### src/rtl/tmds_period_scheduler.sv
// -----------------------------------------------------------------------------
// tmds_period_scheduler
//
// Chooses, once per pixel clock, what the three TMDS channel encoders send:
// control, video preamble, video guard band or video data. Pixel and sync
// inputs are delayed so that the preamble and guard band fit in ahead of each
// active-video run. Also drives CTL0..3 and the running-disparity clear for
// the stage-2 encoders.
//
// Build option:
//   HDMI_PREAMBLE_EN defined   : preamble + guard band insertion,
//                                latency LAT = PRE_LEN+GB_LEN+1.
//   HDMI_PREAMBLE_EN undefined : DVI mode, latency 1, period only CTRL/VIDEO,
//                                ctl and short_blank tied low.
//
// Parameters:
//   PRE_LEN  video preamble length in clocks (1..15)
//   GB_LEN   video leading guard band length in clocks (1..3)
//   CTL_MIN  plain-control clocks needed before a preamble may start (1..31)
//
// Ports:
//   clk, rst                 pixel clock, synchronous active-high reset
//   de_in, hsync_in,
//   vsync_in, rgb_in         timing generator outputs (de_in also lookahead)
//   rgb_out, hsync_out,
//   vsync_out                inputs delayed by LAT clocks
//   period                   00 CTRL, 01 PREAMBLE, 10 GUARD, 11 VIDEO
//   ctl                      {CTL3,CTL2,CTL1,CTL0}
//   rd_clear                 force encoder running disparity to 0
//   short_blank              1-clock pulse when a preamble had to be dropped
// -----------------------------------------------------------------------------
module tmds_period_scheduler #(
   parameter int unsigned PRE_LEN = 8,
   parameter int unsigned GB_LEN  = 2,
   parameter int unsigned CTL_MIN = 4
) (
   input  logic        clk,
   input  logic        rst,
   input  logic        de_in,
   input  logic        hsync_in,
   input  logic        vsync_in,
   input  logic [23:0] rgb_in,
   output logic [23:0] rgb_out,
   output logic        hsync_out,
   output logic        vsync_out,
   output logic [1:0]  period,
   output logic [3:0]  ctl,
   output logic        rd_clear,
   output logic        short_blank
);

`ifdef HDMI_PREAMBLE_EN
   localparam int unsigned LAT = PRE_LEN + GB_LEN + 1;
`else
   localparam int unsigned LAT = 1;
`endif
   localparam int unsigned DW = 27;   // {de, hsync, vsync, rgb}

   if (PRE_LEN < 1 || PRE_LEN > 15 || GB_LEN < 1 || GB_LEN > 3 ||
       CTL_MIN < 1 || CTL_MIN > 31) begin : g_bad_param
      $error("tmds_period_scheduler: parameter out of range");
   end

   typedef enum logic [1:0] {
      PER_CTRL  = 2'b00,
      PER_PRE   = 2'b01,
      PER_GUARD = 2'b10,
      PER_VIDEO = 2'b11
   } period_e;

   // ---------------------------------------------------------------------------
   // Delay line: stage 0 captures the inputs, stage LAT-1 is the output tap.
   // ---------------------------------------------------------------------------
   logic [DW-1:0] dl_q [LAT];
   logic [DW-1:0] dl_d [LAT];
   logic          de_nx;   // value the delayed de will take after this edge

   always_comb begin
      dl_d[0] = {de_in, hsync_in, vsync_in, rgb_in};
      for (int unsigned i = 1; i < LAT; i++) begin
         dl_d[i] = dl_q[i-1];
      end
      de_nx = dl_d[LAT-1][DW-1];
   end

   always_ff @(posedge clk) begin
      if (rst) begin
         for (int unsigned i = 0; i < LAT; i++) begin
            dl_q[i] <= '0;
         end
      end else begin
         for (int unsigned i = 0; i < LAT; i++) begin
            dl_q[i] <= dl_d[i];
         end
      end
   end

   assign hsync_out = dl_q[LAT-1][25];
   assign vsync_out = dl_q[LAT-1][24];
   assign rgb_out   = dl_q[LAT-1][23:0];

   period_e period_q, period_d;
   logic    rd_clear_q, rd_clear_d;

   assign period   = period_q;
   assign rd_clear = rd_clear_q;

`ifdef HDMI_PREAMBLE_EN
   typedef enum logic [1:0] {
      ST_CTRL,
      ST_PRE,
      ST_GUARD,
      ST_VIDEO
   } state_e;

   state_e      state_q, state_d;
   logic [3:0]  dcnt_q, dcnt_d;        // preamble / guard down-counter
   logic [5:0]  ctl_cnt_q, ctl_cnt_d;  // consecutive CTRL output clocks
   logic        de_prev_q, de_prev_d;
   logic [3:0]  ctl_q, ctl_d;
   logic        short_blank_q, short_blank_d;
   logic        rise;
   logic        blank_ok;

   assign rise     = de_in & ~de_prev_q;
   // The +1 accounts for the current clock, which is still a CTRL clock.
   assign blank_ok = (7'(ctl_cnt_q) + 7'd1) >= 7'(CTL_MIN);

   always_comb begin
      state_d       = state_q;
      dcnt_d        = dcnt_q;
      de_prev_d     = de_in;
      short_blank_d = 1'b0;

      ctl_cnt_d = '0;
      if (period_q == PER_CTRL) begin
         ctl_cnt_d = (ctl_cnt_q == '1) ? ctl_cnt_q : ctl_cnt_q + 6'd1;
      end

      // de_in is the lookahead: a rise here becomes visible at the output
      // LAT clocks later, exactly after the preamble and guard band.
      unique case (state_q)
         ST_CTRL: begin
            if (rise && blank_ok) begin
               state_d = ST_PRE;
               dcnt_d  = 4'(PRE_LEN - 1);
            end else begin
               if (rise) short_blank_d = 1'b1;
               if (de_nx) state_d = ST_VIDEO;
            end
         end
         ST_PRE: begin
            if (rise) short_blank_d = 1'b1;
            if (dcnt_q == '0) begin
               state_d = ST_GUARD;
               dcnt_d  = 4'(GB_LEN - 1);
            end else begin
               dcnt_d = dcnt_q - 4'd1;
            end
         end
         ST_GUARD: begin
            if (rise) short_blank_d = 1'b1;
            if (dcnt_q == '0) begin
               state_d = ST_VIDEO;
            end else begin
               dcnt_d = dcnt_q - 4'd1;
            end
         end
         default: begin
            if (rise) short_blank_d = 1'b1;
            if (!de_nx) state_d = ST_CTRL;
         end
      endcase

      // Delayed de overrides the state so VIDEO tracks de_d exactly.
      if (de_nx) begin
         period_d = PER_VIDEO;
      end else if (state_d == ST_PRE) begin
         period_d = PER_PRE;
      end else if (state_d == ST_GUARD) begin
         period_d = PER_GUARD;
      end else begin
         period_d = PER_CTRL;
      end

      ctl_d      = (period_d == PER_PRE) ? 4'b0001 : 4'b0000;
      rd_clear_d = (period_d != PER_VIDEO);
   end

   always_ff @(posedge clk) begin
      if (rst) begin
         state_q       <= ST_CTRL;
         dcnt_q        <= '0;
         ctl_cnt_q     <= '0;
         de_prev_q     <= 1'b0;
         period_q      <= PER_CTRL;
         ctl_q         <= '0;
         rd_clear_q    <= 1'b0;
         short_blank_q <= 1'b0;
      end else begin
         state_q       <= state_d;
         dcnt_q        <= dcnt_d;
         ctl_cnt_q     <= ctl_cnt_d;
         de_prev_q     <= de_prev_d;
         period_q      <= period_d;
         ctl_q         <= ctl_d;
         rd_clear_q    <= rd_clear_d;
         short_blank_q <= short_blank_d;
      end
   end

   assign ctl         = ctl_q;
   assign short_blank = short_blank_q;
`else
   always_comb begin
      period_d   = de_nx ? PER_VIDEO : PER_CTRL;
      rd_clear_d = ~de_nx;
   end

   always_ff @(posedge clk) begin
      if (rst) begin
         period_q   <= PER_CTRL;
         rd_clear_q <= 1'b0;
      end else begin
         period_q   <= period_d;
         rd_clear_q <= rd_clear_d;
      end
   end

   assign ctl         = '0;
   assign short_blank = 1'b0;
`endif

endmodule

### config.mk
export PLATFORM = ihp-sg13g2
export DESIGN_NAME = tmds_period_scheduler
export DESIGN_NICKNAME = d
export VERILOG_FILES = /design/src/rtl/tmds_period_scheduler.sv
export SDC_FILE = /design/constraint.sdc
export NUM_CORES = 1
export LEC_CHECK = 0
export ABC_AREA = 1
export BUFFER_PORTS_ARGS = -buffer_cell sg13g2_buf_2
export CELL_PAD_IN_SITES_DETAIL_PLACEMENT = 2
export CELL_PAD_IN_SITES_GLOBAL_PLACEMENT = 2
export CORE_MARGIN = 30
export CORE_UTILIZATION = 31
export DETAILED_ROUTE_END_ITERATION = 12
export PLACE_DENSITY_LB_ADDON = 0.25
export SETUP_SLACK_MARGIN = 0.4
export SLEW_MARGIN = 30
export SYNTH_ARGS = -nofsm -noshare
export SYNTH_HDL_FRONTEND = slang
export SYNTH_SLANG_ARGS = --single-unit
### constraint.sdc
create_clock -name clk -period 0.8 [get_ports clk]
set_input_delay 0.08 -clock clk [delete_from_list [all_inputs] [get_ports clk]]
set_output_delay 0.08 -clock clk [all_outputs]
set_load 0.1 [all_outputs]
; ---- After elaboration in Yosys (flattened, before gate mapping)
; Memory sizes are Yosys's and may differ from the RTL's.
; Cells that the tools add are included.
[word_totals]
register_bits = 3
latch_bits = 0
mem_bits_rw = 27
mem_bits_ro = 0
out_inout_bits = 34
word_cells = 11
n_memories = 1
[op_classes]
addsub = 0
n_mul = 0
n_div = 0
order_cmp = 0
eq_ne = 0
shifts = 0
n_mux = 6
bitwise = 1
n_reduce_logical = 1
[mem_list]
columns = name, depth, word_bits, read_ports, rd_ports_with_merged_regs, write_ports, line
row1 = dl_q, 1, 27, 1, 0, 1, 74  ; logic [DW-1:0] dl_q [LAT];
[ops]
columns = cell, count
row1 = 2-to-1 mux 27 bit, 1
row2 = OR reduction 27 bit, 1
row3 = 2-to-1 mux 1 bit, 4
row4 = 2-to-1 mux 2 bit, 1
row5 = NOT 1 bit, 1

; ---- Logic depth before layout (Yosys ltp)
; Gate-level depths: netlist of run 1.
[depth]
ltp_word = 3
ltp_mapped = 3
mapped_depth_nobuf = 2

; ---- Worst setup path after synthesis of run 1
; No wires, ideal clock.
[synth_timing]
path_type = register to output
from = register period[0] (netlist name)
to = output port period[1]
t_arrival_ns = 0.860
required_time_ns = 0.720
slack_ns = -0.140
stages_incl_launch_ff = 2
path_buffers = 1
cell_sequence = dfrbpq_1 > buf_1
[synth_lines]
columns = item, line
row1 = "end, declared", 46  ; output logic [1:0] period,

==> impl_metrics.csv, run 1 <==
group,metric,value,unit
timing,tightest_slew,0.125,ns
finish,seqCellArea,1420,um^2
yosys,synth_comb_area_leader,"buffers and inverters",
yosys,ys_warn_count,1,
worst_setup_path,end_kind,"output port",
job,maxCapViolCount,0,
clock_tree,cts_max_level,2,
global_routing,grt_usage,3.54,%
timing,drv_fanout,0,
placement,hpwl,4.06,mm
yosys,synth_cells,94,
route,ant_nets,0,
clock_tree,path_clk_slew,0.05,ns
worst_setup_path,cpLargestDelayFamily,"flip-flops",
timing,setup_ws,0.206,ns
die,die_x,140,um
timing,fmax,1680,MHz
worst_setup_path,arrival,0.51,ns
global_routing,grt_pass1_vias,820,
power,leakage,222,nW
die,design.core.area,6330,um^2
clock_tree,ctsHoldBuffers,0,
worst_hold_path,hold_class,"primary input to flop",
finish,fillCellCount,396,
worst_setup_path,worstSetupEndpoint,"period[1]",
worst_setup_path,cp_num_buf_inv,1,
worst_setup_path,cp-start-kind,"flop",
yosys,synthSimpleGateAreaFrac,13.9,%
worst_setup_path,critPathMaxFanout,2,
route,via_count,676,
route,first_pass_iters,3,
power,p_total,0.00311,W
timing,hold_violations,0,
finish,area_growth,59.9,%
clock_tree,clkSinkCount,28,
finish,nets,214,
yosys,post_synth_xor_area_fraction,0,%
route,wl,4.91,mm
yosys,synthMuxAreaShare,0,%
yosys,ys_seq_area_share,69.0,%
timing,fin_crit,0.594,ns
worst_setup_path,crit_slowest_cell,"dfrbpq_2",
timing,tns,0,ns
placement,dp_slack,0.222,ns
die,die_height,140,um
finish,diodes,0,
route,wl_per_cell,26.8,um
power,power.density,980,nW/um^2
timing,drv_slew,0,
yosys,netlist_area,1990,um^2
timing,rsz0062_at_grt,"true",
global_routing,grt_remaining_overflow,0,
route,via_per_inst,3.69,
die,start_util,31.4,%
die,rows,21,
clock_tree,clock_path_buffers,2,
timing,maxSlewHeadroom,95.0,%
finish,multiInputGateArea,276,um^2
clock_tree,cts_root_buffer,"buf_4",
worst_hold_path,hp-start,"de_in",
clock_tree,cts_tree,"done",
die,well_tap_count,0,
worst_setup_path,slowest_delay,0.21,ns
yosys,synth_compound_area_share,0,%
worst_setup_path,worstSetupStartpoint,"period[0]",
worst_setup_path,cp_num_cells,1,
outcome,status,"complete, no violations",
clock_tree,numCtsBuffers,5,
route,drc,0,
finish,drive_above_1_share,61.2,%
worst_setup_path,path_cells,"buf_8",
yosys,syn_avg_cell_area,21.2,um^2
placement,place.gp.congestion,0.540,
global_routing,grt_max_degree,9,
route,drtIter0Drc,16,
die,die_area,19600,um^2
yosys,ys_ff_latch,28,
timing,finalSetupViolCount,0,
die,io_pins,63,
global_routing,grt_pass1_wl,6.82,mm
global_routing,antenna_found_initial,0,
finish,post-route-util,50.3,%
timing,post-route-period-util,74.3,%
placement,portBuffers,57,
worst_setup_path,crit_type,"flop to output port",
worst_setup_path,worstPathRequired,0.72,ns
yosys,synth_cell_type_count,8,
power,vdd_drop_max,0.00567,V
==> metrics by stage <==
step,cell area [um^2],hold WS (ns),instances
after global routing,3180,0.00146,183
final,3180,0.0153,183
after global placement,2640,0.211,178
after floorplan,2300,0.134,125
after detailed placement,2640,0.221,178
after CTS,3180,0.00760,183
==> cell type report <==
cell class / instances / area share [%]
Inverter: 27 / 4.62
Multi-Input combinational cell: 28 / 8.68
Timing Repair Buffer: 62 / 32.1
Clock buffer: 5 / 2.28
Tie cell: 33 / 7.53
Sequential cell: 28 / 44.7
==> worst min-delay path by stage <==
stage	end	depth (start not counted)
final	rd_clear	2
after global routing	rd_clear	2
after CTS	rd_clear	2
after detailed placement	rd_clear	2
after global placement	rd_clear	2
after floorplan	rd_clear	1
==> flip-flops by register name (all words and copies together), names as in the netlist <==
signal / cells
period: 1
dl_q: 26
rd_clear: 1
==> cell families after synthesis <==
logic type             after synthesis
buffers and inverters               36
flip-flops                          28
AND/OR/NAND/NOR                     28
other                                2
==> per-layer routing <==
layer   vias up  track usage [%]  wire length [um]
Metal4        0                0                 0
Metal3        0             4.89              1840
Metal1      420                -                 -
Metal2      256             9.87              3070
Metal5        -                0                 0
==> synth_stat cells, drive strengths merged <==
| master | instances | area (um^2) |
|---|---|---|
| dfrbpq | 28 | 1370 |
| nor2 | 28 | 276 |
| inv | 27 | 147 |
| buf | 9 | 180 |
| tiehi | 1 | 7.26 |
| tielo | 1 | 7.26 |
==> layout by cell type (no fill, tap or decap) <==
cell      netlist  routed
buf_1           6       3
buf_16          3       2
buf_2           0      30
buf_4           0       5
buf_8           0      27
dfrbpq_2        0      28
inv_1          27      27
nor2_1          8       8
nor2_2         20      20
tiehi           1      28
tielo           1       5
==> what timing repair did <==
item,4_1_cts,5_1_grt
setup endpoints to repair,29,29
gates cloned,0,0
gates resized for setup,60,0
setup buffers,0,0
hold endpoints to repair,0,0
==> power by group <==
part           switching [W]  internal [W]
clock network       0.000276      0.000231
logic               0.000389      0.000207
registers          0.0000281       0.00198
total               0.000693       0.00242
Note: power is estimated with default switching activity, not from simulation.
==> inputs of run 2 (changes only) <==
- CORE_UTILIZATION: 31 -> 29
==> impl_metrics.csv, run 2 (synthesized netlist as in run 1, its figures left out) <==
group,metric,value,unit
outcome,status,"complete, no violations",
route,drc,0,
worst_setup_path,cpLargestDelayFamily,"flip-flops",
worst_setup_path,cp-start-kind,"flop",
placement,place.gp.congestion,0.531,
global_routing,grt_pass1_vias,849,
finish,area_growth,60.3,%
route,metal3_length,2.05,mm
clock_tree,cts_root_buffer,"buf_4",
global_routing,grt_usage,3.36,%
worst_hold_path,hp-start,"de_in",
finish,final_cell_mix,"buf_2, dfrbpq_2, tiehi, inv_1, buf_8",
route,wl_metal4,0,um
worst_setup_path,slowest_delay,0.21,ns
worst_hold_path,holdPathStages,2,
global_routing,grt_remaining_overflow,0,
finish,drive_above_1_share,62.4,%
clock_tree,ctsHoldBuffers,0,
finish,final_common_cell,"buf_2",
clock_tree,clock_path_buffers,2,
worst_setup_path,crit_slowest_cell,"dfrbpq_2",
finish,fillCellCount,415,
timing,hold_violations,0,
route,wl,4.80,mm
timing,hold_slack,0.00741,ns
route,metal2_length,2.75,mm
die,well_tap_count,0,
finish,largest_register_ffs,26,
clock_tree,path_clk_slew,0.05,ns
power,leakage,236,nW
timing,drv_fanout,0,
die,die_x,143,um
die,io_pins,63,
timing,tns,0,ns
worst_hold_path,hold_class,"primary input to flop",
worst_setup_path,critPathMaxFanout,2,
finish,diodes,0,
placement,hpwl,4.05,mm
die,design.core.area,6550,um^2
route,via_per_inst,3.66,
global_routing,grt_max_degree,9,
power,vdd_drop_max,0.00587,V
clock_tree,numCtsBuffers,5,
power,power.density,978,nW/um^2
timing,tightest_slew,0.129,ns
worst_setup_path,path_cells,"buf_8",
die,die_height,143,um
route,ant_nets,0,
finish,nets,212,
timing,finalSetupViolCount,0,
clock_tree,clkSinkCount,28,
route,drtIter0Drc,20,
route,via_count,663,
timing,rsz0062_at_grt,"true",
die,start_util,30.3,%
clock_tree,cts_max_level,2,
worst_setup_path,end_kind,"output port",
worst_setup_path,arrival,0.52,ns
timing,drv_slew,0,
timing,fin_crit,0.604,ns
finish,max_flop_register,"dl_q",
timing,maxSlewHeadroom,94.9,%
worst_setup_path,cp_num_buf_inv,1,
timing,post-route-period-util,75.5,%
placement,portBuffers,57,
route,first_pass_iters,4,
worst_setup_path,crit_type,"flop to output port",
die,die_area,20400,um^2
global_routing,grt_pass1_wl,6.79,mm
route,wl_per_cell,26.5,um
die,rows,21,
worst_setup_path,worstPathRequired,0.72,ns
timing,fmax,1650,MHz
clock_tree,cts_tree,"done",
worst_hold_path,holdPathEnd,"rd_clear",
clock_tree,cts_setup_buffers,0,
job,maxCapViolCount,0,
global_routing,antenna_found_initial,0,
run 2: cell types whose count changed in the layout (fill, tap and decap cells not counted), sizes merged:
cell	previous run	this run
buf	67	65
run 2: how the worst max path moves through the flow:
stage | start | endpoint | depth (start not counted)
final | period[0] | period[1] | 1
after global routing | period[0] | period[0] | 1
after CTS | period[0] | period[0] | 1
after detailed placement | rst | dl_q[0][7] | 3
after global placement | rst | dl_q[0][9] | 3
after floorplan | period[0] | period[1] | 1
run 2: power by group:
| part | switching (W) | internal (W) |
|---|---|---|
| combinational | 0.000390 | 0.000210 |
| sequential | 0.0000283 | 0.00198 |
| clock | 0.000272 | 0.000231 |
| total | 0.000691 | 0.00243 |
run 2: metrics by stage:
stage | std cells | worst slack (ns) | area, um^2 | util [%] | total power (W)
after global routing | 181 | 0.160 | 3190 | 48.6 | 0.00322
after CTS | 181 | 0.178 | 3140 | 48.0 | 0.00314
after global placement | 176 | 0.239 | 2630 | 40.1 | 0.00250
after floorplan | 125 | 0.236 | 2300 | - | 0.00242
final | 181 | 0.196 | 3190 | 48.6 | 0.00312
after detailed placement | 176 | 0.224 | 2630 | 40.1 | 0.00250
run 2: layout make-up:
type,count,area (um^2),area share [%]
tie,33,240,7.51
inverter,27,147,4.61
multi-input combinational,28,276,8.65
sequential,28,1420,44.6
clock buffer,5,72.6,2.28
timing repair buffer,60,1030,32.3
run 2: timing repair:
item,CTS,global route
resized for setup,59,2
endpoints found under the hold margin,0,1
setup endpoints to repair,29,29
run 2: metal layers:
layer   GRT usage (%)  share of wire (%)
Metal4              0                  0
Metal5              0                  0
Metal2           8.54                 57
Metal3           5.25                 43
